The PDK used here is ASAP7 with modified .lib files: the timing, capacitance and power values were changed, while the .lef, .gds and wire RC files are unchanged. All results below are for the modified .lib, and differ from what the original PDK gives.

## src/rtl/temporal_max_n.sv

```systemverilog
// Temporal race-logic resolver: arms on set, timestamps the first spike per channel and
// reports the MAX, tie-excluding MAX, or MIN arrival of the wave as an edge-coded result.
module temporal_max_n #(
    parameter int N    = 4,
    parameter int TW   = 8,
    parameter int MODE = 1,
    parameter int EDGE = 0,
    localparam int IW  = (N > 1) ? $clog2(N) : 1
) (
    input  logic          aclk,
    input  logic          grst,
    input  logic          set,
    input  logic [N-1:0]  in,
    output logic          q,
    output logic [TW-1:0] q_time,
    output logic [IW-1:0] q_idx,
    output logic          valid,
    output logic          tie,
    output logic          timeout,
    output logic          busy
);

    typedef enum logic [1:0] {
        S_IDLE  = 2'd0,
        S_ARMED = 2'd1,
        S_DONE  = 2'd2
    } state_t;

    localparam logic [N-1:0]  CH_ONE  = {{(N-1){1'b0}}, 1'b1};
    localparam logic [TW-1:0] CNT_ONE = {{(TW-1){1'b0}}, 1'b1};
    localparam logic [TW-1:0] CNT_MAX = {TW{1'b1}};
    localparam logic [N-1:0]  PREV_RST = (EDGE == 0) ? {N{1'b0}} : {N{1'b1}};

    state_t          r_state;
    logic [N-1:0]    r_prev;
    logic [N-1:0]    r_arrived;
    logic [TW-1:0]   r_count;
    logic            r_q;
    logic [TW-1:0]   r_q_time;
    logic [IW-1:0]   r_q_idx;
    logic            r_valid;
    logic            r_tie;
    logic            r_timeout;

    logic [N-1:0]    w_spike;
    logic [N-1:0]    w_new;
    logic [N-1:0]    w_all;
    logic            w_multi;
    logic            w_tie;
    logic            w_resolve;
    logic            w_expire;
    logic [IW-1:0]   w_low_idx;

    assign w_spike = (EDGE == 0) ? (in & ~r_prev) : (~in & r_prev);
    // Only first spikes of an armed, non-restarting cycle count as arrivals.
    assign w_new   = (set || (r_state != S_ARMED)) ? '0 : (w_spike & ~r_arrived);
    assign w_all   = r_arrived | w_new;
    assign w_multi = |(w_new & (w_new - CH_ONE));
    assign w_tie   = (MODE == 1) && w_multi;

    always_comb begin
        w_low_idx = '0;
        for (int i = N - 1; i >= 0; i--) begin
            if (w_new[i]) begin
                w_low_idx = i[IW-1:0];
            end
        end
    end

    always_comb begin
        w_resolve = 1'b0;
        if (MODE == 2) begin
            w_resolve = |w_new;
        end else begin
            w_resolve = (|w_new) && (&w_all);
        end
    end

    assign w_expire = (r_state == S_ARMED) && !set && (r_count == CNT_MAX);

    always_ff @(posedge aclk or negedge grst) begin
        if (!grst) begin
            r_prev <= PREV_RST;
        end else begin
            r_prev <= in;
        end
    end

    always_ff @(posedge aclk or negedge grst) begin
        if (!grst) begin
            r_state   <= S_IDLE;
            r_arrived <= '0;
            r_count   <= '0;
            r_q       <= 1'b0;
            r_q_time  <= '0;
            r_q_idx   <= '0;
            r_valid   <= 1'b0;
            r_tie     <= 1'b0;
            r_timeout <= 1'b0;
        end else if (set) begin
            r_state   <= S_ARMED;
            r_arrived <= '0;
            r_count   <= '0;
            r_q       <= 1'b0;
            r_valid   <= 1'b0;
            r_tie     <= 1'b0;
            r_timeout <= 1'b0;
        end else begin
            r_valid <= 1'b0;
            case (r_state)
                S_IDLE: begin
                    r_state <= S_IDLE;
                end
                S_ARMED: begin
                    r_arrived <= w_all;
                    // Resolution wins over expiry when both land on the last count.
                    if (w_resolve) begin
                        r_state   <= S_DONE;
                        r_valid   <= 1'b1;
                        r_q       <= !w_tie;
                        r_tie     <= w_tie;
                        r_timeout <= 1'b0;
                        r_q_time  <= r_count;
                        r_q_idx   <= w_tie ? '0 : w_low_idx;
                    end else if (w_expire) begin
                        r_state   <= S_DONE;
                        r_valid   <= 1'b1;
                        r_q       <= 1'b0;
                        r_tie     <= 1'b0;
                        r_timeout <= 1'b1;
                        r_q_time  <= CNT_MAX;
                        r_q_idx   <= '0;
                    end else begin
                        r_count <= r_count + CNT_ONE;
                    end
                end
                S_DONE: begin
                    r_state <= S_DONE;
                end
                default: begin
                    r_state <= S_IDLE;
                end
            endcase
        end
    end

    assign q       = r_q;
    assign q_time  = r_q_time;
    assign q_idx   = r_q_idx;
    assign valid   = r_valid;
    assign tie     = r_tie;
    assign timeout = r_timeout;
    assign busy    = (r_state == S_ARMED);

endmodule

```

## config.mk

```make
export PLATFORM = asap7
export DESIGN_NAME = temporal_max_n
export DESIGN_NICKNAME = d
export VERILOG_FILES = /design/src/rtl/temporal_max_n.sv
export SDC_FILE = /design/constraint.sdc
export NUM_CORES = 1
export LEC_CHECK = 0
export ABC_CLOCK_PERIOD_IN_PS = 435
export BUFFER_PORTS_ARGS = -buffer_cell BUFx4_ASAP7_75t_R
export CAP_MARGIN = 20
export CORE_MARGIN = 1
export CORE_UTILIZATION = 52
export CORNER = WC
export CTS_CLUSTER_SIZE = 14
export DETAILED_ROUTE_END_ITERATION = 12
export GPL_TIMING_DRIVEN = 0
export PLACE_DENSITY = 0.77
export SYNTH_ARGS = -nofsm -noshare
export SYNTH_HDL_FRONTEND = slang
export SYNTH_SLANG_ARGS = --single-unit
export WC_NLDM_LIB_FILES = /design/modified/asap7sc7p5t_AO_RVT_SS_nldm_211120.lib /design/modified/asap7sc7p5t_INVBUF_RVT_SS_nldm_220122.lib /design/modified/asap7sc7p5t_OA_RVT_SS_nldm_211120.lib /design/modified/asap7sc7p5t_SIMPLE_RVT_SS_nldm_211120.lib /design/modified/asap7sc7p5t_SEQ_RVT_SS_nldm_220123.lib
```

## constraint.sdc

```tcl
# times in ps, capacitances in fF
create_clock -name aclk -period 435 [get_ports aclk]
set_clock_uncertainty 10 [all_clocks]
set_input_delay 21.75 -clock aclk [delete_from_list [all_inputs] [get_ports aclk]]
set_output_delay 21.75 -clock aclk [all_outputs]
set_load 2 [all_outputs]
```

## asap7_excerpts/config.mk

```make
# Excerpt of asap7/config.mk
# The design's config.mk overrides what is set with ?=.
export DONT_USE_CELLS          = *x1p*_ASAP7* *xp*_ASAP7*
export DONT_USE_CELLS          += SDF* ICG*
export IO_PLACER_H             ?= M4
export IO_PLACER_V             ?= M5
export MIN_ROUTING_LAYER       ?= M2
export MIN_CLK_ROUTING_LAYER   ?= M4
export MAX_ROUTING_LAYER       ?= M7
```

## asap7_excerpts/tech.lef

```lef
# Excerpt of asap7/lef/asap7_tech_1x_201209.lef
LAYER M1
  TYPE ROUTING ;
  DIRECTION VERTICAL ;
  PITCH 0.036 ;
  WIDTH 0.018 ;
END M1
LAYER M2
  TYPE ROUTING ;
  DIRECTION HORIZONTAL ;
  WIDTH 0.018 ;
  PITCH 0.045 0.036 ;
END M2
LAYER M3
  TYPE ROUTING ;
  DIRECTION VERTICAL ;
  PITCH 0.036 ;
  WIDTH 0.018 ;
END M3
LAYER M4
  TYPE ROUTING ;
  DIRECTION HORIZONTAL ;
  PITCH 0.048 ;
  WIDTH 0.024 ;
END M4
LAYER M5
  TYPE ROUTING ;
  DIRECTION VERTICAL ;
  PITCH 0.048 ;
  WIDTH 0.024 ;
END M5
LAYER M6
  TYPE ROUTING ;
  DIRECTION HORIZONTAL ;
  PITCH 0.064 ;
  WIDTH 0.032 ;
END M6
LAYER M7
  TYPE ROUTING ;
  DIRECTION VERTICAL ;
  PITCH 0.064 ;
  WIDTH 0.032 ;
  TYPE ROUTING ;
  DIRECTION VERTICAL ;
END M7
# Excerpt of asap7/lef/asap7sc7p5t_28_R_1x_220121a.lef
SITE asap7sc7p5t
  CLASS CORE ;
  SIZE 0.054 BY 0.270 ;
END asap7sc7p5t
```

## asap7_excerpts/setRC.tcl

```tcl
# Excerpt of asap7/setRC.tcl
# Resistance in kohm and capacitance in fF, per um of wire. Final timing uses extracted values instead.
set_layer_rc -layer M2 -resistance 4.62311E-02 -capacitance 1.84542E-01
set_layer_rc -layer M3 -resistance 3.63251E-02 -capacitance 1.53955E-01
set_layer_rc -layer M4 -resistance 2.03083E-02 -capacitance 1.89434E-01
set_layer_rc -layer M5 -resistance 1.93005E-02 -capacitance 1.71593E-01
set_layer_rc -layer M6 -resistance 1.18619E-02 -capacitance 1.76146E-01
set_layer_rc -layer M7 -resistance 1.25311E-02 -capacitance 1.47030E-01
set_wire_rc -signal -resistance 3.23151E-02 -capacitance 1.73323E-01
set_wire_rc -clock -resistance 5.13971E-02 -capacitance 1.44549E-01
```

## asap7_excerpts/modified/cells.lib

```liberty
/* modified .lib (not the original values) */
/* An excerpt, not the whole library; the values are the modified ones that the flow read. It holds,
   for a selection of cell families, the type with the most total area after synthesis (run 1). Some
   cells of the worst setup path after layout (run 1) are included. Some of that path's arcs have
   their delay table, with only the index points near the path's slews and loads. The other tables
   are samples, cut to their first index points. All files have the units and conditions of the
   first. Other cells, attributes and tables are omitted. */
/* /design/modified/asap7sc7p5t_AO_RVT_SS_nldm_211120.lib (modified) */
library (asap7sc7p5t_AO_RVT_SS_nldm_211120) {
  delay_model : table_lookup;
  capacitive_load_unit (1,ff);
  leakage_power_unit : "1pW";
  time_unit : "1ps";
  voltage_unit : "1V";
  nom_voltage : 0.63;
  lu_table_template (delay_template_7x7_x1) {
    variable_1 : input_net_transition;
    variable_2 : total_output_net_capacitance;
  }
  cell (AOI21x1_ASAP7_75t_R) {
    area : 0.11664;
    leakage_power () {
      value : 1664.07;
    }
    pin (Y) {
      direction : output;
      function : "(!A1 * !B) + (!A2 * !B)";
      timing () {
        related_pin : "A1";
        timing_sense : negative_unate;
        timing_type : combinational;
        cell_rise (delay_template_7x7_x1) {
          index_1 ("5, 10");
          index_2 ("0.36, 0.72");
          values ( \
            "13.1285, 15.8079", \
            "14.4244, 17.1234" \
          );
        }
      }
    }
    pin (A1) {
      direction : input;
      capacitance : 0.916211;
      rise_capacitance : 0.908521;
      fall_capacitance : 0.916211;
    }
    pin (A2) {
      direction : input;
      capacitance : 0.787963;
      rise_capacitance : 0.787963;
      fall_capacitance : 0.785962;
    }
    pin (B) {
      direction : input;
      capacitance : 0.949051;
      rise_capacitance : 0.949051;
      fall_capacitance : 0.947174;
    }
  }
}
/* /design/modified/asap7sc7p5t_INVBUF_RVT_SS_nldm_220122.lib (modified) */
library (asap7sc7p5t_INVBUF_RVT_SS_nldm_211120) {
  lu_table_template (delay_template_7x7_x1) {
    variable_1 : input_net_transition;
    variable_2 : total_output_net_capacitance;
  }
  power_lut_template (power_template_7x7_x1) {
    variable_1 : input_transition_time;
    variable_2 : total_output_net_capacitance;
  }
  cell (BUFx3_ASAP7_75t_R) {
    area : 0.08748;
    leakage_power () {
      value : 4045.26;
    }
    pin (Y) {
      direction : output;
      function : "A";
    }
    pin (A) {
      direction : input;
      capacitance : 0.546568;
      rise_capacitance : 0.54652;
      fall_capacitance : 0.546568;
    }
  }
  cell (BUFx6f_ASAP7_75t_R) {
    area : 0.1458;
    pin (Y) {
      direction : output;
      function : "A";
      timing () {
        related_pin : "A";
        timing_sense : positive_unate;
        timing_type : combinational;
        cell_fall (delay_template_7x7_x1) {
          index_1 ("20, 40, 80");
          index_2 ("2.88, 5.76, 11.52");
          values ( \
            "31.4009, 35.0898, 41.2435", \
            "38.9008, 42.6149, 48.7363", \
            "49.9446, 53.9379, 60.4246" \
          );
        }
      }
    }
    pin (A) {
      direction : input;
      capacitance : 1.04089;
      rise_capacitance : 1.04089;
      fall_capacitance : 1.03976;
    }
  }
  cell (INVx1_ASAP7_75t_R) {
    area : 0.04374;
    leakage_power () {
      value : 622.299;
    }
    pin (Y) {
      direction : output;
      function : "!A";
      internal_power () {
        related_pin : "A";
        rise_power (power_template_7x7_x1) {
          index_1 ("5, 10, 20");
          index_2 ("0.72, 1.44, 2.88");
          values ( \
            "0.097796, 0.0993057, 0.100379", \
            "0.0950004, 0.0971522, 0.0984174", \
            "0.091797, 0.0932848, 0.0948702" \
          );
        }
      }
    }
    pin (A) {
      direction : input;
      capacitance : 0.503526;
      rise_capacitance : 0.503526;
      fall_capacitance : 0.502957;
    }
  }
  cell (INVx4_ASAP7_75t_R) {
    area : 0.08748;
    pin (Y) {
      direction : output;
      function : "!A";
      timing () {
        related_pin : "A";
        timing_sense : negative_unate;
        timing_type : combinational;
        cell_fall (delay_template_7x7_x1) {
          index_1 ("20, 40, 80");
          index_2 ("2.88, 5.76");
          values ( \
            "14.1508, 18.7264", \
            "19.068, 25.515", \
            "25.7176, 34.6895" \
          );
        }
      }
    }
    pin (A) {
      direction : input;
      capacitance : 1.88872;
      rise_capacitance : 1.88872;
      fall_capacitance : 1.88706;
    }
  }
}
/* /design/modified/asap7sc7p5t_OA_RVT_SS_nldm_211120.lib (modified) */
library (asap7sc7p5t_OA_RVT_SS_nldm_211120) {
  lu_table_template (delay_template_7x7_x1) {
    variable_1 : input_net_transition;
    variable_2 : total_output_net_capacitance;
  }
  cell (OAI21x1_ASAP7_75t_R) {
    area : 0.11664;
    leakage_power () {
      value : 2233.78;
    }
    pin (Y) {
      direction : output;
      function : "(!A1 * !A2) + (!B)";
      timing () {
        related_pin : "A1";
        timing_sense : negative_unate;
        timing_type : combinational;
        cell_rise (delay_template_7x7_x1) {
          index_1 ("5, 10, 20");
          index_2 ("0.72, 1.44, 2.88");
          values ( \
            "9.21838, 12.0709, 17.6882", \
            "10.079, 12.9179, 18.5757", \
            "11.9245, 14.7706, 20.4387" \
          );
        }
      }
    }
    pin (A1) {
      direction : input;
      capacitance : 1.07965;
      rise_capacitance : 1.07965;
      fall_capacitance : 1.0694;
    }
    pin (A2) {
      direction : input;
      capacitance : 0.918085;
      rise_capacitance : 0.918085;
      fall_capacitance : 0.916124;
    }
    pin (B) {
      direction : input;
      capacitance : 1.22594;
      rise_capacitance : 1.22497;
      fall_capacitance : 1.22594;
    }
  }
}
/* /design/modified/asap7sc7p5t_SIMPLE_RVT_SS_nldm_211120.lib (modified) */
library (asap7sc7p5t_SIMPLE_RVT_SS_nldm_211120) {
  lu_table_template (delay_template_7x7_x1) {
    variable_1 : input_net_transition;
    variable_2 : total_output_net_capacitance;
  }
  power_lut_template (power_template_7x7_x1) {
    variable_1 : input_transition_time;
    variable_2 : total_output_net_capacitance;
  }
  cell (AND2x4_ASAP7_75t_R) {
    area : 0.1458;
    pin (Y) {
      direction : output;
      function : "(A * B)";
      timing () {
        related_pin : "B";
        timing_sense : positive_unate;
        timing_type : combinational;
        cell_fall (delay_template_7x7_x1) {
          index_1 ("20, 40");
          index_2 ("2.88, 5.76, 11.52");
          values ( \
            "26.2597, 30.0035, 36.4007", \
            "31.9912, 35.6355, 42.0228" \
          );
        }
      }
    }
    pin (A) {
      direction : input;
      capacitance : 0.981397;
      rise_capacitance : 0.981397;
      fall_capacitance : 0.961264;
    }
    pin (B) {
      direction : input;
      capacitance : 0.942319;
      rise_capacitance : 0.941764;
      fall_capacitance : 0.942319;
    }
  }
  cell (AND3x1_ASAP7_75t_R) {
    area : 0.08748;
    leakage_power () {
      value : 2186.31;
    }
    pin (Y) {
      direction : output;
      function : "(A * B * C)";
    }
    pin (A) {
      direction : input;
      capacitance : 0.565128;
      rise_capacitance : 0.563457;
      fall_capacitance : 0.565128;
    }
    pin (B) {
      direction : input;
      capacitance : 0.526467;
      rise_capacitance : 0.526467;
      fall_capacitance : 0.517044;
    }
    pin (C) {
      direction : input;
      capacitance : 0.525653;
      rise_capacitance : 0.525653;
      fall_capacitance : 0.514409;
    }
  }
  cell (NAND2x1_ASAP7_75t_R) {
    area : 0.08748;
    leakage_power () {
      value : 1387.06;
    }
    pin (Y) {
      direction : output;
      function : "(!A) + (!B)";
    }
    pin (A) {
      direction : input;
      capacitance : 0.841658;
      rise_capacitance : 0.841658;
      fall_capacitance : 0.812102;
    }
    pin (B) {
      direction : input;
      capacitance : 0.841244;
      rise_capacitance : 0.84116;
      fall_capacitance : 0.841244;
    }
  }
  cell (NAND2x2_ASAP7_75t_R) {
    area : 0.1458;
    pin (Y) {
      direction : output;
      function : "(!A) + (!B)";
      timing () {
        related_pin : "B";
        timing_sense : negative_unate;
        timing_type : combinational;
        cell_rise (delay_template_7x7_x1) {
          index_1 ("20, 40");
          index_2 ("1.44, 2.88, 5.76");
          values ( \
            "14.6963, 18.6717, 26.6394", \
            "19.3131, 24.5493, 32.7724" \
          );
        }
      }
    }
    pin (A) {
      direction : input;
      capacitance : 1.63001;
      rise_capacitance : 1.63001;
      fall_capacitance : 1.5746;
    }
    pin (B) {
      direction : input;
      capacitance : 1.73896;
      rise_capacitance : 1.73896;
      fall_capacitance : 1.73686;
    }
  }
  cell (NOR2x1_ASAP7_75t_R) {
    area : 0.08748;
    leakage_power () {
      value : 1082.02;
    }
    pin (Y) {
      direction : output;
      function : "(!A * !B)";
      timing () {
        related_pin : "A";
        timing_sense : negative_unate;
        timing_type : combinational;
        cell_rise (delay_template_7x7_x1) {
          index_1 ("5, 10");
          index_2 ("0.72, 1.44, 2.88");
          values ( \
            "15.897, 21.1981, 31.6846", \
            "17.7576, 23.098, 33.6276" \
          );
        }
      }
    }
    pin (A) {
      direction : input;
      capacitance : 0.959009;
      rise_capacitance : 0.931354;
      fall_capacitance : 0.959009;
    }
    pin (B) {
      direction : input;
      capacitance : 0.974767;
      rise_capacitance : 0.974767;
      fall_capacitance : 0.97301;
    }
  }
  cell (OR4x1_ASAP7_75t_R) {
    area : 0.10206;
    leakage_power () {
      value : 1301.52;
    }
    pin (Y) {
      direction : output;
      function : "(A) + (B) + (C) + (D)";
      timing () {
        related_pin : "C";
        timing_sense : positive_unate;
        timing_type : combinational;
        cell_fall (delay_template_7x7_x1) {
          index_1 ("5, 10, 20");
          index_2 ("1.44, 2.88, 5.76");
          values ( \
            "57.1838, 66.4859, 81.8541", \
            "58.0942, 67.3818, 82.7674", \
            "59.807, 69.0976, 84.4808" \
          );
        }
      }
      internal_power () {
        related_pin : "D";
        rise_power (power_template_7x7_x1) {
          index_1 ("5, 10");
          index_2 ("0.72, 1.44");
          values ( \
            "0.134824, 0.139506", \
            "0.131797, 0.136373" \
          );
        }
      }
    }
    pin (A) {
      direction : input;
      capacitance : 0.44873;
      rise_capacitance : 0.44873;
      fall_capacitance : 0.446448;
    }
    pin (B) {
      direction : input;
      capacitance : 0.413003;
      rise_capacitance : 0.40782;
      fall_capacitance : 0.413003;
    }
    pin (C) {
      direction : input;
      capacitance : 0.409741;
      rise_capacitance : 0.403337;
      fall_capacitance : 0.409741;
    }
    pin (D) {
      direction : input;
      capacitance : 0.425206;
      rise_capacitance : 0.417386;
      fall_capacitance : 0.425206;
    }
  }
  cell (TIEHIx1_ASAP7_75t_R) {
    area : 0.04374;
    leakage_power () {
      value : 1.26394;
    }
    pin (H) {
      direction : output;
      function : "1";
    }
  }
  cell (XNOR2x2_ASAP7_75t_R) {
    area : 0.16038;
    leakage_power () {
      value : 3870.35;
    }
    pin (Y) {
      direction : output;
      function : "(A * B) + (!A * !B)";
      timing () {
        related_pin : "A";
        timing_sense : positive_unate;
        timing_type : combinational;
        when : "B";
        cell_rise (delay_template_7x7_x1) {
          index_1 ("5, 10, 20");
          index_2 ("1.44, 2.88");
          values ( \
            "33.1927, 39.3184", \
            "34.5702, 40.6981", \
            "37.2852, 43.4018" \
          );
        }
      }
    }
    pin (A) {
      direction : input;
      capacitance : 0.875125;
      rise_capacitance : 0.874336;
      fall_capacitance : 0.875125;
    }
    pin (B) {
      direction : input;
      capacitance : 0.833027;
      rise_capacitance : 0.833027;
      fall_capacitance : 0.750439;
    }
  }
}
/* /design/modified/asap7sc7p5t_SEQ_RVT_SS_nldm_220123.lib (modified) */
library (asap7sc7p5t_SEQ_RVT_SS_nldm_220123) {
  lu_table_template (delay_template_7x7) {
    variable_1 : input_net_transition;
    variable_2 : total_output_net_capacitance;
  }
  power_lut_template (passive_power_template_7x1) {
    variable_1 : input_transition_time;
  }
  cell (DFFASRHQNx1_ASAP7_75t_R) {
    area : 0.37908;
    leakage_power () {
      value : 5526.06;
    }
    pin (QN) {
      direction : output;
      function : "IQN";
      timing () {
        related_pin : "CLK";
        timing_sense : non_unate;
        timing_type : rising_edge;
        cell_rise (delay_template_7x7) {
          index_1 ("20, 40, 80, 160");
          index_2 ("0.72, 1.44, 2.88");
          values ( \
            "81.7811, 90.0159, 103.631", \
            "88.793, 97.0071, 110.619", \
            "99.8011, 108.015, 121.63", \
            "115.377, 123.595, 137.195" \
          );
        }
      }
    }
    pin (CLK) {
      direction : input;
      capacitance : 0.351525;
      rise_capacitance : 0.351525;
      fall_capacitance : 0.351051;
      internal_power () {
        when : "(!D * !RESETN * !SETN * !QN)";
        rise_power (passive_power_template_7x1) {
          index_1 ("5, 10, 20");
          values ( \
            "0.26109, 0.259156, 0.256093" \
          );
        }
      }
    }
    pin (D) {
      direction : input;
      capacitance : 0.427527;
      rise_capacitance : 0.427527;
      fall_capacitance : 0.422571;
    }
    pin (RESETN) {
      direction : input;
      capacitance : 0.57026;
      rise_capacitance : 0.57026;
      fall_capacitance : 0.567863;
    }
    pin (SETN) {
      direction : input;
      capacitance : 0.831392;
      rise_capacitance : 0.831392;
      fall_capacitance : 0.830979;
    }
    ff (IQN,IQNN) {
      clear : "!SETN";
      clocked_on : "CLK";
      next_state : "!D";
      preset : "!RESETN";
    }
  }
}
```

(results with the modified .lib)
The excerpt's cells in the synthesized netlist (run 1)

Instances and area:

| cell type                     | count | area of all instances (µm²) |
|---|---|---|
| DFFASRHQNx1                   | 32    | 12.131 |
| OR4x1                         | 11    | 1.123 |
| INVx1                         | 24    | 1.050 |
| AND3x1                        | 11    | 0.962 |
| OAI21x1                       | 7     | 0.816 |
| NAND2x1                       | 9     | 0.787 |
| AOI21x1                       | 6     | 0.700 |
| NOR2x1                        | 7     | 0.612 |
| BUFx3                         | 5     | 0.437 |
| BUFx6f                        | 2     | 0.292 |
| XNOR2x2                       | 1     | 0.160 |
| NAND2x2                       | 1     | 0.146 |
| INVx4                         | 1     | 0.087 |
| TIEHIx1                       | 1     | 0.044 |
| types not in the excerpt (18) | 55    | 5.701 |
| all cells                     | 173   | 25.048 |

Worst setup path after layout (run 1), arc by arc

Extracted parasitics: loads include the wires, and delays are computed at the effective capacitance, not at the whole load.

Path kind: register to register
Clock arrival at the launching flip-flop: 79.4 ps

Arcs:

| cell type   | timing arc | edge in and out | wire delay to the input (ps) | slew at the input (ps) | fanout | output load (fF) | arc delay (ps) | output arrival (ps) |
|---|---|---|---|---|---|---|---|---|
| DFFASRHQNx1 | CLK -> QN  | rise -> rise    | 0.0                          | 44.0                   | 2      | 2.82             | 110.9          | 190.3 |
| INVx4       | A -> Y     | rise -> fall    | 0.5                          | 62.6                   | 6      | 3.95             | 25.6           | 216.4 |
| OR5x2       | C -> Y     | fall -> fall    | 0.4                          | 28.2                   | 4      | 2.86             | 87.9           | 304.7 |
| AND2x4      | B -> Y     | fall -> fall    | 0.2                          | 37.6                   | 2      | 1.23             | 29.2           | 334.1 |
| OR5x1       | B -> Y     | fall -> fall    | 0.1                          | 10.4                   | 3      | 2.35             | 72.1           | 406.3 |
| BUFx6f      | A -> Y     | fall -> fall    | 0.2                          | 40.8                   | 5      | 4.76             | 41.4           | 447.9 |
| OR4x1       | C -> Y     | fall -> fall    | 0.6                          | 18.0                   | 1      | 1.81             | 61.8           | 510.3 |
| NAND2x2     | B -> Y     | fall -> rise    | 0.1                          | 31.5                   | 1      | 0.63             | 14.7           | 525.1 |

Data arrival time: 525.2 ps
Data required time: 476.0 ps
Slack: -49.2 ps

(results with the modified .lib)
==> flow_results.xml, run 1 <==
<?xml version="1.0" encoding="UTF-8"?>
<metrics>
  <group name="floorplanning">
    <metric name="placementRows" unit="">25</metric>
    <metric name="die_width" unit="um">8.94</metric>
    <metric name="ios" unit="">22</metric>
    <metric name="dieArea" unit="um^2">79.9</metric>
    <metric name="y_dimension_of_the_die" unit="um">8.94</metric>
    <metric name="start_util" unit="">0.537</metric>
    <metric name="core_region_area" unit="um^2">46.7</metric>
  </group>
  <group name="final_layout">
    <metric name="finish.utilization" unit="">0.734</metric>
    <metric name="fillCellCount" unit="">233</metric>
    <metric name="postLayoutCellArea" unit="um^2">34.3</metric>
    <metric name="area.growth.synth_to_final" unit="%">36.8</metric>
    <metric name="final_net_count" unit="">271</metric>
    <metric name="share_of_post_route_cells_with_drive_strength_above_1" unit="">0.404</metric>
    <metric name="insertedDiodeCount" unit="">0</metric>
    <metric name="final_cell_count_no_fill" unit="">315</metric>
  </group>
  <group name="flow_run">
    <metric name="max-cap-violations" unit="">0</metric>
  </group>
  <group name="sta">
    <metric name="min_period_over_period" unit="">1.11</metric>
    <metric name="timing_max_transition_violations_final" unit="">0</metric>
    <metric name="rsz0062_at_grt" unit="">true</metric>
    <metric name="max_slew.worst_pin.slew" unit="ps">195</metric>
    <metric name="slew_headroom" unit="">0.391</metric>
    <metric name="period_minus_slack" unit="ps">484</metric>
    <metric name="layout_setup_ws" unit="ps">-49.2</metric>
    <metric name="timing.final.setup_violations" unit="">24</metric>
    <metric name="finalHoldViolCount" unit="">0</metric>
    <metric name="max_freq" unit="MHz">2070</metric>
  </group>
  <group name="pwr">
    <metric name="totalPowerFinal" unit="uW">127</metric>
    <metric name="power_dens_cells" unit="nW/um^2">3690</metric>
    <metric name="power.ir.vdd_worst" unit="V">0.00125</metric>
    <metric name="leakagePower" unit="nW">559</metric>
  </group>
  <group name="routing">
    <metric name="wl_per_cell" unit="um">1.63</metric>
    <metric name="detailed_route_drc_error_count" unit="">0</metric>
    <metric name="m2_routed_wirelength_after_detailed_routing" unit="um">179</metric>
    <metric name="drt_antenna_net_count" unit="">0</metric>
    <metric name="wl_m3" unit="um">257</metric>
    <metric name="via_per_inst" unit="">6.38</metric>
    <metric name="number_of_drc_markers_in_iteration_0" unit="">51</metric>
    <metric name="wl_m4" unit="um">62</metric>
    <metric name="drtPass1Iterations" unit="">4</metric>
    <metric name="routed_wl" unit="um">513</metric>
    <metric name="number_of_vias_in_the_routed_layout" unit="">2011</metric>
  </group>
  <group name="worst_setup_path">
    <metric name="critical_path.startpoint_type" unit="">flop</metric>
    <metric name="critical_path.n_buffers_inverters" unit="">2</metric>
    <metric name="critical_path.top_delay_family" unit="">simple AND/OR/NAND/NOR gates</metric>
    <metric name="worst-endpoint-arrival" unit="ps">525</metric>
    <metric name="path_cells" unit="">INVx4, OR5x2, AND2x4, OR5x1, BUFx6f, OR4x1, NAND2x2</metric>
    <metric name="crit_slowest_cell" unit="">DFFASRHQNx1_ASAP7_75t_R</metric>
    <metric name="cp_max_fo" unit="">6</metric>
    <metric name="cp_max_stage_delay" unit="ps">111</metric>
    <metric name="critPathKind" unit="">reg -&gt; reg</metric>
    <metric name="worstPathRequired" unit="ps">476</metric>
    <metric name="critical_path.endpoint_type" unit="">flop</metric>
  </group>
  <group name="clock_tree">
    <metric name="cts_made_buffers" unit="">5</metric>
    <metric name="tritoncts_clock_tree" unit="">built</metric>
    <metric name="clock-root-buffer" unit="">BUFx2_ASAP7_75t_R</metric>
    <metric name="cts_max_level" unit="">2</metric>
    <metric name="cts.path.max_buffers" unit="">2</metric>
    <metric name="clock_sink_count" unit="">32</metric>
    <metric name="cts.clk_slew.worst_paths" unit="ps">44</metric>
    <metric name="clk-insertion-delay-late" unit="ps">79</metric>
  </group>
  <group name="placement">
    <metric name="routabilityCongestion" unit="">0.490</metric>
    <metric name="port_buffers" unit="">21</metric>
    <metric name="dp_slack" unit="ps">-89.5</metric>
    <metric name="placed_cells" unit="">275</metric>
    <metric name="dpl_cell_area" unit="um^2">30.3</metric>
    <metric name="dp_hpwl" unit="um">341</metric>
  </group>
  <group name="global_routing">
    <metric name="grt_max_degree" unit="">33</metric>
    <metric name="track_usage" unit="">0.0822</metric>
    <metric name="global_route.overflow_total" unit="">0</metric>
    <metric name="vias_in_the_first_global_route" unit="">1792</metric>
    <metric name="first_pass_grt_wire_length" unit="um">827</metric>
  </group>
  <group name="yosys">
    <metric name="synth.lib_cells_used.distinct" unit="">32</metric>
    <metric name="netlist_instances" unit="">173</metric>
    <metric name="syn_avg_cell_area" unit="um^2">0.145</metric>
    <metric name="mappedNetlistArea" unit="um^2">25.0</metric>
    <metric name="ys.warnings.count" unit="">1</metric>
    <metric name="seq_total_area_yosys" unit="">0.484</metric>
    <metric name="synth_seq_cells" unit="">32</metric>
  </group>
  <group name="status">
    <metric name="violations" unit="">setup timing</metric>
    <metric name="outcome" unit="">complete, but fails checks</metric>
  </group>
  <group name="worst_hold_path">
    <metric name="worst_hold_path_type" unit="">in -&gt; reg</metric>
  </group>
</metrics>
==> per-stage QoR <==
stage / setup TNS [ps] / hold slack (ps)
after global routing: -834 / -0.0985
after floorplan: -369 / -16.8
after detailed placement: -982 / 36.1
final: -653 / 5.59
after global placement: -949 / 35.7
after CTS: -680 / 0.144
==> synthesized netlist by cell type <==
master	number	area share
OA211x2_ASAP7_75t_R	2	0.0093
AND5x1_ASAP7_75t_R	1	0.0047
INVx1_ASAP7_75t_R	24	0.042
NOR3x1_ASAP7_75t_R	1	0.0064
OR5x1_ASAP7_75t_R	3	0.014
AOI21x1_ASAP7_75t_R	6	0.028
BUFx6f_ASAP7_75t_R	2	0.012
AND3x1_ASAP7_75t_R	11	0.038
OR4x1_ASAP7_75t_R	11	0.045
AND4x1_ASAP7_75t_R	2	0.0081
AOI22x1_ASAP7_75t_R	1	0.0058
AND4x2_ASAP7_75t_R	6	0.028
BUFx2_ASAP7_75t_R	5	0.015
NAND2x1_ASAP7_75t_R	9	0.031
NOR2x1_ASAP7_75t_R	7	0.024
DFFASRHQNx1_ASAP7_75t_R	32	0.48
OR4x2_ASAP7_75t_R	1	0.0047
XNOR2x2_ASAP7_75t_R	1	0.0064
AO32x1_ASAP7_75t_R	3	0.014
OA21x2_ASAP7_75t_R	6	0.024
NAND3x1_ASAP7_75t_R	1	0.0064
OR3x1_ASAP7_75t_R	8	0.028
NAND2x2_ASAP7_75t_R	1	0.0058
INVx4_ASAP7_75t_R	1	0.0035
OR2x2_ASAP7_75t_R	2	0.0070
OAI21x1_ASAP7_75t_R	7	0.033
TIEHIx1_ASAP7_75t_R	1	0.0017
OR5x2_ASAP7_75t_R	3	0.016
AO22x1_ASAP7_75t_R	1	0.0052
BUFx3_ASAP7_75t_R	5	0.017
AO21x1_ASAP7_75t_R	3	0.010
AND2x2_ASAP7_75t_R	6	0.021
==> tightest hold or removal path, cell delays in order <==
cell and delay, ps:
BUFx2_ASAP7_75t_R 25, BUFx4_ASAP7_75t_R 43, BUFx2_ASAP7_75t_R 33
==> cells in the final DEF (no fill, tap or decap), types with 2 or more instances in the layout <==
cell type and count:
AND2x4_ASAP7_75t_R 2, NOR2x1_ASAP7_75t_R 6, DFFASRHQNx1_ASAP7_75t_R 32, OA211x2_ASAP7_75t_R 2, BUFx2_ASAP7_75t_R 23, TIEHIx1_ASAP7_75t_R 32, OR3x1_ASAP7_75t_R 7, OA21x2_ASAP7_75t_R 6
BUFx3_ASAP7_75t_R 17, OR2x2_ASAP7_75t_R 2, OR4x1_ASAP7_75t_R 11, AO21x1_ASAP7_75t_R 3, AOI21x1_ASAP7_75t_R 6, OR5x2_ASAP7_75t_R 3, AO32x1_ASAP7_75t_R 3, BUFx6f_ASAP7_75t_R 10
OR5x1_ASAP7_75t_R 3, AND2x2_ASAP7_75t_R 4, AND3x1_ASAP7_75t_R 11, INVx1_ASAP7_75t_R 22, AND4x2_ASAP7_75t_R 7, BUFx4_ASAP7_75t_R 21, OAI21x1_ASAP7_75t_R 7, NAND2x1_ASAP7_75t_R 9
==> repair_timing <==
| item | 4_1_cts | 5_1_grt |
|---|---|---|
| setup buffers | 18 | 5 |
| gates cloned | 2 | 0 |
| hold buffers | 10 | 3 |
| setup endpoints to repair | 24 | 25 |
| gates resized for setup | 9 | 10 |
| pin swaps | 18 | 13 |
| endpoints found under the hold margin | 39 | 3 |
==> where the power goes <==
| group | switching (mW) | total (mW) | internal (mW) |
|---|---|---|---|
| logic | 0.0112 | 0.0259 | 0.0143 |
| clock network | 0.0191 | 0.0382 | 0.0191 |
| registers | 0.00178 | 0.0624 | 0.0605 |
==> layout make-up <==
cell class	instances	area, um^2	share of cell area
tie cells	32	1.40	0.0409
inverters	25	1.22	0.0357
clock buffers	8	0.685	0.0200
flip-flops and latches	32	12.1	0.354
well taps	50	1.46	0.0426
repair buffers	59	5.74	0.168
plain buffers	6	0.773	0.0226
multi-input cells	103	10.8	0.317
==> worst paths after layout <==
check,to,start,slack (ps),cells after the start
min,r_prev[0],in[0],6,3
min reg2reg,tie,tie,82,2
max,q_idx[0],r_state[1],-49,7
max reg2reg,q_idx[0],r_state[1],-49,7
min in group asynchronous,q_time[0],grst,21,3
max in group asynchronous,r_state[0],grst,346,3
==> cells by family (layout without fill, tap and decap cells) <==
logic type                count (synthesis)  in the layout  synth area share
and+or+nand+nor                          73             73             0.289
buffers and inverters                    37             98            0.0891
DFF                                      32             32             0.484
AOI/OAI and AO/OA                        29             29             0.130
other                                     1             32           0.00175
xor gates and xnor gates                  1              1           0.00640
==> state kept, by name (all words and copies together) (netlist names) <==
register,count
r_prev,4
q_time,8
r_arrived,4
r_state,2
tie,1
valid,1
r_count,8
timeout,1
q_idx,2
q,1
==> per-layer routing <==
metal | up-vias | track usage | part of all wire
M1 | 751 | - | -
M2 | 1090 | 0.181 | 0.35
M3 | 153 | 0.167 | 0.50
M4 | 17 | 0.0278 | 0.12
M5 | 0 | 0.0258 | 0.027
M6 | 0 | 0 | 0
M7 | - | 0 | 0
No activity file was read; power rests on OpenSTA's default activity.
==> inputs of run 2 (changes only) <==
--- a/config.mk
+++ b/config.mk
@@ -5,7 +5,6 @@
 export SDC_FILE = /design/constraint.sdc
 export NUM_CORES = 1
 export LEC_CHECK = 0
-export ABC_CLOCK_PERIOD_IN_PS = 435
 export BUFFER_PORTS_ARGS = -buffer_cell BUFx4_ASAP7_75t_R
 export CAP_MARGIN = 20
 export CORE_MARGIN = 1
@@ -14,7 +13,7 @@
 export CTS_CLUSTER_SIZE = 14
 export DETAILED_ROUTE_END_ITERATION = 12
 export GPL_TIMING_DRIVEN = 0
-export PLACE_DENSITY = 0.77
+export PLACE_DENSITY = 0.82
 export SYNTH_ARGS = -nofsm -noshare
 export SYNTH_HDL_FRONTEND = slang
 export SYNTH_SLANG_ARGS = --single-unit
==> constraint.sdc (replaced) <==
# times in ps, capacitances in fF
create_clock -name aclk -period 610 [get_ports aclk]
set_clock_uncertainty 10 [all_clocks]
set_input_delay 30.5 -clock aclk [delete_from_list [all_inputs] [get_ports aclk]]
set_output_delay 30.5 -clock aclk [all_outputs]
set_load 2 [all_outputs]
(results with the modified .lib)
==> run 2 against run 1 <==
  * The flow now finishes without violations
  * Routed wire length fell by 14%
  * Power is 30% lower
  * Sequential share of layout area rose by 3.2 points
==> flow_results.xml, run 2 (synthesis results as in run 1) <==
<?xml version="1.0" encoding="UTF-8"?>
<metrics>
  <group name="floorplanning">
    <metric name="core_region_area" unit="um^2">46.7</metric>
    <metric name="dieArea" unit="um^2">79.9</metric>
    <metric name="die_width" unit="um">8.94</metric>
    <metric name="ios" unit="">22</metric>
    <metric name="start_util" unit="">0.537</metric>
    <metric name="placementRows" unit="">25</metric>
    <metric name="y_dimension_of_the_die" unit="um">8.94</metric>
  </group>
  <group name="sta">
    <metric name="totalNegativeSetupSlack" unit="ps">0</metric>
    <metric name="fin_hold_ws" unit="ps">8.70</metric>
    <metric name="min_period_over_period" unit="">0.874</metric>
    <metric name="slew_headroom" unit="">0.403</metric>
    <metric name="period_minus_slack" unit="ps">533</metric>
    <metric name="rsz0062_at_grt" unit="">false</metric>
    <metric name="timing_max_transition_violations_final" unit="">0</metric>
    <metric name="finalHoldViolCount" unit="">0</metric>
    <metric name="layout_setup_ws" unit="ps">76.7</metric>
    <metric name="max_slew.worst_pin.slew" unit="ps">191</metric>
    <metric name="timing.final.setup_violations" unit="">0</metric>
    <metric name="max_freq" unit="MHz">1880</metric>
  </group>
  <group name="routing">
    <metric name="via_per_inst" unit="">6.38</metric>
    <metric name="drtPass1Iterations" unit="">2</metric>
    <metric name="m2_routed_wirelength_after_detailed_routing" unit="um">171</metric>
    <metric name="wl_m3" unit="um">205</metric>
    <metric name="drt_antenna_net_count" unit="">0</metric>
    <metric name="number_of_drc_markers_in_iteration_0" unit="">34</metric>
    <metric name="wl_per_cell" unit="um">1.51</metric>
    <metric name="number_of_vias_in_the_routed_layout" unit="">1870</metric>
    <metric name="routed.top_layer" unit="">M5</metric>
    <metric name="detailed_route_drc_error_count" unit="">0</metric>
    <metric name="routed_wl" unit="um">441</metric>
    <metric name="wl_m4" unit="um">48</metric>
  </group>
  <group name="global_routing">
    <metric name="vias_in_the_first_global_route" unit="">1632</metric>
    <metric name="global_route.overflow_total" unit="">0</metric>
    <metric name="track_usage" unit="">0.0726</metric>
    <metric name="grt_max_degree" unit="">33</metric>
    <metric name="first_pass_grt_wire_length" unit="um">734</metric>
  </group>
  <group name="pwr">
    <metric name="clk_pwr_share" unit="">0.311</metric>
    <metric name="comb_power_share" unit="">0.177</metric>
    <metric name="cell_internal_pwr" unit="uW">65.3</metric>
    <metric name="power_dens_cells" unit="nW/um^2">2800</metric>
    <metric name="power.ir.vdd_worst" unit="V">0.000888</metric>
    <metric name="leakagePower" unit="nW">438</metric>
    <metric name="p_sw_frac" unit="">0.253</metric>
    <metric name="seq_power_share" unit="">0.511</metric>
    <metric name="totalPowerFinal" unit="uW">88.0</metric>
    <metric name="power.net_switching" unit="uW">22.3</metric>
  </group>
  <group name="clock_tree">
    <metric name="clock-root-buffer" unit="">BUFx2_ASAP7_75t_R</metric>
    <metric name="cts_max_level" unit="">2</metric>
    <metric name="tritoncts_clock_tree" unit="">built</metric>
    <metric name="cts.clk_slew.worst_paths" unit="ps">45</metric>
    <metric name="cts.repair.resized" unit="">0</metric>
    <metric name="clk-insertion-delay-late" unit="ps">80</metric>
    <metric name="cts.path.max_buffers" unit="">2</metric>
    <metric name="cts_made_buffers" unit="">5</metric>
    <metric name="clock_sink_count" unit="">32</metric>
  </group>
  <group name="worst_setup_path">
    <metric name="crit-reg2reg-launch" unit="">r_state[1]</metric>
    <metric name="worst-endpoint-arrival" unit="ps">582</metric>
    <metric name="reg2reg_to" unit="">q_idx[0]</metric>
    <metric name="worst_setup_path_startpoint" unit="">r_state[1]</metric>
    <metric name="critical_path.endpoint_type" unit="">flop</metric>
    <metric name="cp_max_stage_delay" unit="ps">133</metric>
    <metric name="cp_max_fo" unit="">10</metric>
    <metric name="reg2regPathDepth" unit="">8</metric>
    <metric name="path_cells" unit="">INVx4, OR5x1, BUFx6f, AND4x1, OR5x1, BUFx6f, OR4x1, NAND2x2</metric>
    <metric name="critPathKind" unit="">reg -&gt; reg</metric>
    <metric name="worstPathRequired" unit="ps">659</metric>
    <metric name="r2r_setup_slack" unit="ps">77</metric>
    <metric name="critical_path.startpoint_type" unit="">flop</metric>
    <metric name="crit_slowest_cell" unit="">DFFASRHQNx1_ASAP7_75t_R</metric>
  </group>
  <group name="placement">
    <metric name="placed_cells" unit="">275</metric>
    <metric name="dpl_cell_area" unit="um^2">30.0</metric>
    <metric name="dp_slack" unit="ps">81.8</metric>
    <metric name="routabilityCongestion" unit="">0.490</metric>
    <metric name="port_buffers" unit="">21</metric>
    <metric name="dp_hpwl" unit="um">317</metric>
  </group>
  <group name="final_layout">
    <metric name="area.growth.synth_to_final" unit="%">25.4</metric>
    <metric name="postLayoutCellArea" unit="um^2">31.4</metric>
    <metric name="fillCellCount" unit="">245</metric>
    <metric name="insertedDiodeCount" unit="">0</metric>
    <metric name="share_of_post_route_cells_with_drive_strength_above_1" unit="">0.329</metric>
    <metric name="layout_common_cells" unit="">32 x DFFASRHQNx1_ASAP7_75t_R, 32 x TIEHIx1_ASAP7_75t_R, 24 x INVx1_ASAP7_75t_R, 22 x BUFx2_ASAP7_75t_R, 21 x BUFx4_ASAP7_75t_R</metric>
    <metric name="finish.utilization" unit="">0.673</metric>
    <metric name="seqCellArea" unit="um^2">12.1</metric>
    <metric name="final_cell_count_no_fill" unit="">293</metric>
    <metric name="multi_input_comb_area" unit="um^2">10.6</metric>
    <metric name="final_net_count" unit="">249</metric>
  </group>
  <group name="status">
    <metric name="outcome" unit="">finished, final reports clean</metric>
  </group>
  <group name="worst_hold_path">
    <metric name="hold-path-cell-count" unit="">3</metric>
    <metric name="worst_hold_path_type" unit="">in -&gt; reg</metric>
    <metric name="worstHoldEndpoint" unit="">r_prev[3]</metric>
    <metric name="holdCritStartpoint" unit="">in[3]</metric>
  </group>
  <group name="flow_run">
    <metric name="max-cap-violations" unit="">0</metric>
  </group>
</metrics>
## run 2: power by group through the flow
stage	registers, mW	clock network, mW	logic, mW
2_1_floorplan	0.0460	0	0.0109
4_1_cts	0.0450	0.0275	0.0156
6_report	0.0450	0.0274	0.0156
3_3_place_gp	0.0462	0	0.0146
3_5_place_dp	0.0463	0	0.0147
5_1_grt	0.0451	0.0291	0.0164
## run 2: cell type report
type / count / share of cell area
flip-flops and latches: 32 / 0.386
multi-input cells: 103 / 0.339
repair buffers: 31 / 0.0914
well taps: 50 / 0.0464
tie cells: 32 / 0.0445
inverters: 25 / 0.0362
plain buffers: 12 / 0.0348
clock buffers: 8 / 0.0218
## run 2: repair_timing
item | CTS | global route
hold endpoints to repair | 36 | 0
hold buffers | 10 | 0
setup buffers | 0 | 0
## run 2: worst max path at each step
stage | cells past startpoint | slack (ps) | to
after floorplan | 8 | 110 | q_idx[0]
after global placement | 8 | 84 | q_idx[0]
after detailed placement | 8 | 82 | q_idx[0]
after CTS | 8 | 80 | q_idx[0]
after global routing | 8 | 64 | q_idx[0]
final | 8 | 77 | q_idx[0]
## run 2: critical path: cells and delay by family, from the launching register on
kind	cells	cell delay [ps]
DFF	1	133
and+or+nand+nor	5	250
buffers and inverters	3	116
## run 2: per-layer routing
| metal | track usage | vias up |
|---|---|---|
| M7 | 0 | - |
| M6 | 0 | 0 |
| M5 | 0.0275 | 0 |
| M4 | 0.0262 | 16 |
| M3 | 0.132 | 104 |
| M2 | 0.172 | 1043 |
| M1 | - | 707 |
==> inputs of run 3 (changes only) <==
--- a/config.mk
+++ b/config.mk
@@ -7,13 +7,17 @@
 export LEC_CHECK = 0
 export BUFFER_PORTS_ARGS = -buffer_cell BUFx4_ASAP7_75t_R
 export CAP_MARGIN = 20
+export CELL_PAD_IN_SITES_DETAIL_PLACEMENT = 1
+export CELL_PAD_IN_SITES_GLOBAL_PLACEMENT = 1
 export CORE_MARGIN = 1
 export CORE_UTILIZATION = 52
 export CORNER = WC
+export CTS_BUF_LIST = BUFx2_ASAP7_75t_R
 export CTS_CLUSTER_SIZE = 14
 export DETAILED_ROUTE_END_ITERATION = 12
 export GPL_TIMING_DRIVEN = 0
-export PLACE_DENSITY = 0.82
+export HOLD_SLACK_MARGIN = 6.0
+export PLACE_DENSITY = 0.95
 export SYNTH_ARGS = -nofsm -noshare
 export SYNTH_HDL_FRONTEND = slang
 export SYNTH_SLANG_ARGS = --single-unit
(results with the modified .lib)
==> run 3 against run 2 <==
  * Core utilization shrank 0.69 points
  * Global-route usage is 1.6 points higher
  * Design area fell by 1.0%
  * Routed wire length rose by 21%
  * Count of clock-buffer cells in the layout decreased by 3
  * Via count grew 4.3%
  * Fmax is 2.0% lower
  * Hold slack better by 5.2 ps
  * Critical endpoint unchanged
  * Clock power down 30%
==> flow_results.xml, run 3 (synthesis results as in run 1) <==
<?xml version="1.0" encoding="UTF-8"?>
<metrics>
  <group name="global_routing">
    <metric name="track_usage" unit="">0.0886</metric>
    <metric name="first_pass_grt_wire_length" unit="um">881</metric>
    <metric name="global_route.overflow_total" unit="">0</metric>
    <metric name="grt_max_degree" unit="">33</metric>
    <metric name="vias_in_the_first_global_route" unit="">1841</metric>
  </group>
  <group name="worst_hold_path">
    <metric name="hold-path-cell-count" unit="">3</metric>
    <metric name="worst_hold_path_type" unit="">in -&gt; reg</metric>
  </group>
  <group name="routing">
    <metric name="number_of_vias_in_the_routed_layout" unit="">1950</metric>
    <metric name="wl_m3" unit="um">279</metric>
    <metric name="wl_per_cell" unit="um">1.84</metric>
    <metric name="via_per_inst" unit="">6.72</metric>
    <metric name="detailed_route_drc_error_count" unit="">0</metric>
    <metric name="drt_antenna_net_count" unit="">0</metric>
    <metric name="m2_routed_wirelength_after_detailed_routing" unit="um">186</metric>
    <metric name="wl_m4" unit="um">55</metric>
    <metric name="drtPass1Iterations" unit="">3</metric>
    <metric name="number_of_drc_markers_in_iteration_0" unit="">35</metric>
    <metric name="routed_wl" unit="um">535</metric>
  </group>
  <group name="worst_setup_path">
    <metric name="critPathKind" unit="">reg -&gt; reg</metric>
    <metric name="path_cells" unit="">INVx4, OR3x1, BUFx2, OA21x2, OR5x1, BUFx6f, OR4x1, NAND2x2</metric>
    <metric name="cp_max_fo" unit="">10</metric>
    <metric name="reg2regPathDepth" unit="">8</metric>
    <metric name="worstPathRequired" unit="ps">651</metric>
    <metric name="crit_slowest_cell" unit="">DFFASRHQNx1_ASAP7_75t_R</metric>
    <metric name="cp_max_stage_delay" unit="ps">135</metric>
    <metric name="critical_path.n_buffers_inverters" unit="">3</metric>
    <metric name="critical_path.startpoint_type" unit="">flop</metric>
    <metric name="worst-endpoint-arrival" unit="ps">585</metric>
    <metric name="critical_path.endpoint_type" unit="">flop</metric>
    <metric name="critical_path_cell_count" unit="">8</metric>
    <metric name="critical_path.top_delay_family" unit="">simple AND/OR/NAND/NOR gates</metric>
    <metric name="r2r_setup_slack" unit="ps">66</metric>
  </group>
  <group name="placement">
    <metric name="port_buffers" unit="">21</metric>
    <metric name="dp_hpwl" unit="um">377</metric>
    <metric name="dpl_cell_area" unit="um^2">30.0</metric>
    <metric name="routabilityCongestion" unit="">0.498</metric>
    <metric name="dp_slack" unit="ps">82.1</metric>
  </group>
  <group name="flow_run">
    <metric name="max-cap-violations" unit="">0</metric>
  </group>
  <group name="clock_tree">
    <metric name="clk-insertion-delay-late" unit="ps">77</metric>
    <metric name="cts_max_level" unit="">2</metric>
    <metric name="clock-root-buffer" unit="">BUFx2_ASAP7_75t_R</metric>
    <metric name="cts.path.max_buffers" unit="">2</metric>
    <metric name="clock_sink_count" unit="">32</metric>
    <metric name="cts_made_buffers" unit="">5</metric>
    <metric name="cts.clk_slew.worst_paths" unit="ps">41</metric>
    <metric name="tritoncts_clock_tree" unit="">built</metric>
    <metric name="post-cts-setup-buffer-count" unit="">0</metric>
  </group>
  <group name="final_layout">
    <metric name="final_net_count" unit="">249</metric>
    <metric name="insertedDiodeCount" unit="">0</metric>
    <metric name="fillCellCount" unit="">367</metric>
    <metric name="multi_input_comb_area" unit="um^2">10.6</metric>
    <metric name="share_of_post_route_cells_with_drive_strength_above_1" unit="">0.321</metric>
    <metric name="postLayoutCellArea" unit="um^2">31.1</metric>
    <metric name="area.growth.synth_to_final" unit="%">24.2</metric>
    <metric name="layout_common_cells" unit="">32 x DFFASRHQNx1_ASAP7_75t_R, 32 x TIEHIx1_ASAP7_75t_R, 24 x INVx1_ASAP7_75t_R, 21 x BUFx4_ASAP7_75t_R, 20 x BUFx2_ASAP7_75t_R</metric>
    <metric name="seqCellArea" unit="um^2">12.1</metric>
  </group>
  <group name="sta">
    <metric name="timing.final.setup_violations" unit="">0</metric>
    <metric name="timing_max_transition_violations_final" unit="">0</metric>
    <metric name="period_minus_slack" unit="ps">544</metric>
    <metric name="slew_headroom" unit="">0.396</metric>
    <metric name="rsz0062_at_grt" unit="">false</metric>
    <metric name="layout_setup_ws" unit="ps">65.9</metric>
    <metric name="max_slew.worst_pin.slew" unit="ps">193</metric>
    <metric name="finalHoldViolCount" unit="">0</metric>
    <metric name="totalNegativeSetupSlack" unit="ps">0</metric>
    <metric name="max_freq" unit="MHz">1840</metric>
    <metric name="min_period_over_period" unit="">0.892</metric>
  </group>
  <group name="pwr">
    <metric name="totalPowerFinal" unit="uW">80.4</metric>
    <metric name="power.ir.vdd_worst" unit="V">0.000712</metric>
    <metric name="leakagePower" unit="nW">430</metric>
    <metric name="power_dens_cells" unit="nW/um^2">2590</metric>
  </group>
  <group name="status">
    <metric name="outcome" unit="">finished, final reports clean</metric>
  </group>
  <group name="floorplanning">
    <metric name="core_region_area" unit="um^2">46.7</metric>
    <metric name="placementRows" unit="">25</metric>
    <metric name="start_util" unit="">0.537</metric>
    <metric name="ios" unit="">22</metric>
    <metric name="dieArea" unit="um^2">79.9</metric>
    <metric name="y_dimension_of_the_die" unit="um">8.94</metric>
    <metric name="die_width" unit="um">8.94</metric>
  </group>
</metrics>
## run 3: metal layers
metal  global-route usage  share of wire  vias up
M1                      -              -      704
M2                  0.192           0.35     1100
M3                  0.186           0.52      128
M4                 0.0278           0.10       18
M5                 0.0247          0.026        0
M6                      0              0        0
M7                      0              0        -
## run 3: worst min-delay path, cell delays in order
cell and delay, ps:
BUFx2_ASAP7_75t_R 25, BUFx4_ASAP7_75t_R 43, BUFx2_ASAP7_75t_R 32
## run 3: cell type report
type                       instances  share of cell area
inverter                          25              0.0366
tap                               50              0.0469
tie                               32              0.0450
buffer                            12              0.0352
clock buffer                       5              0.0117
multi-input combinational        103               0.342
sequential                        32               0.390
timing repair buffer              31              0.0924
## run 3: power by group
part	internal [mW]	switching (mW)
sequential	0.0432	0.00177
combinational	0.00851	0.00718
clock	0.00674	0.0126
total	0.0585	0.0216
## run 3: path summary, 6_finish.rpt
kind                             from         to
setup / recovery           r_state[1]   q_idx[0]
hold / removal                  in[0]  r_prev[0]
setup reg to reg           r_state[1]   q_idx[0]
hold reg to reg               timeout    timeout
max in group asynchronous        grst    timeout
min in group asynchronous        grst  q_time[0]
## run 3: repair_timing
action	CTS	global route
hold buffers	10	0
hold endpoints to repair	36	0
resized for setup	0	0
endpoints found under the setup margin	0	0
## run 3: through the flow
step / hold WS (ps) / std cells / utilization
after floorplan: -8.03 / 204 / -
after global placement: 44.6 / 275 / 0.643
after detailed placement: 45.0 / 275 / 0.643
after CTS: 12.4 / 290 / 0.667
after global routing: 8.14 / 290 / 0.667
final: 13.9 / 290 / 0.667
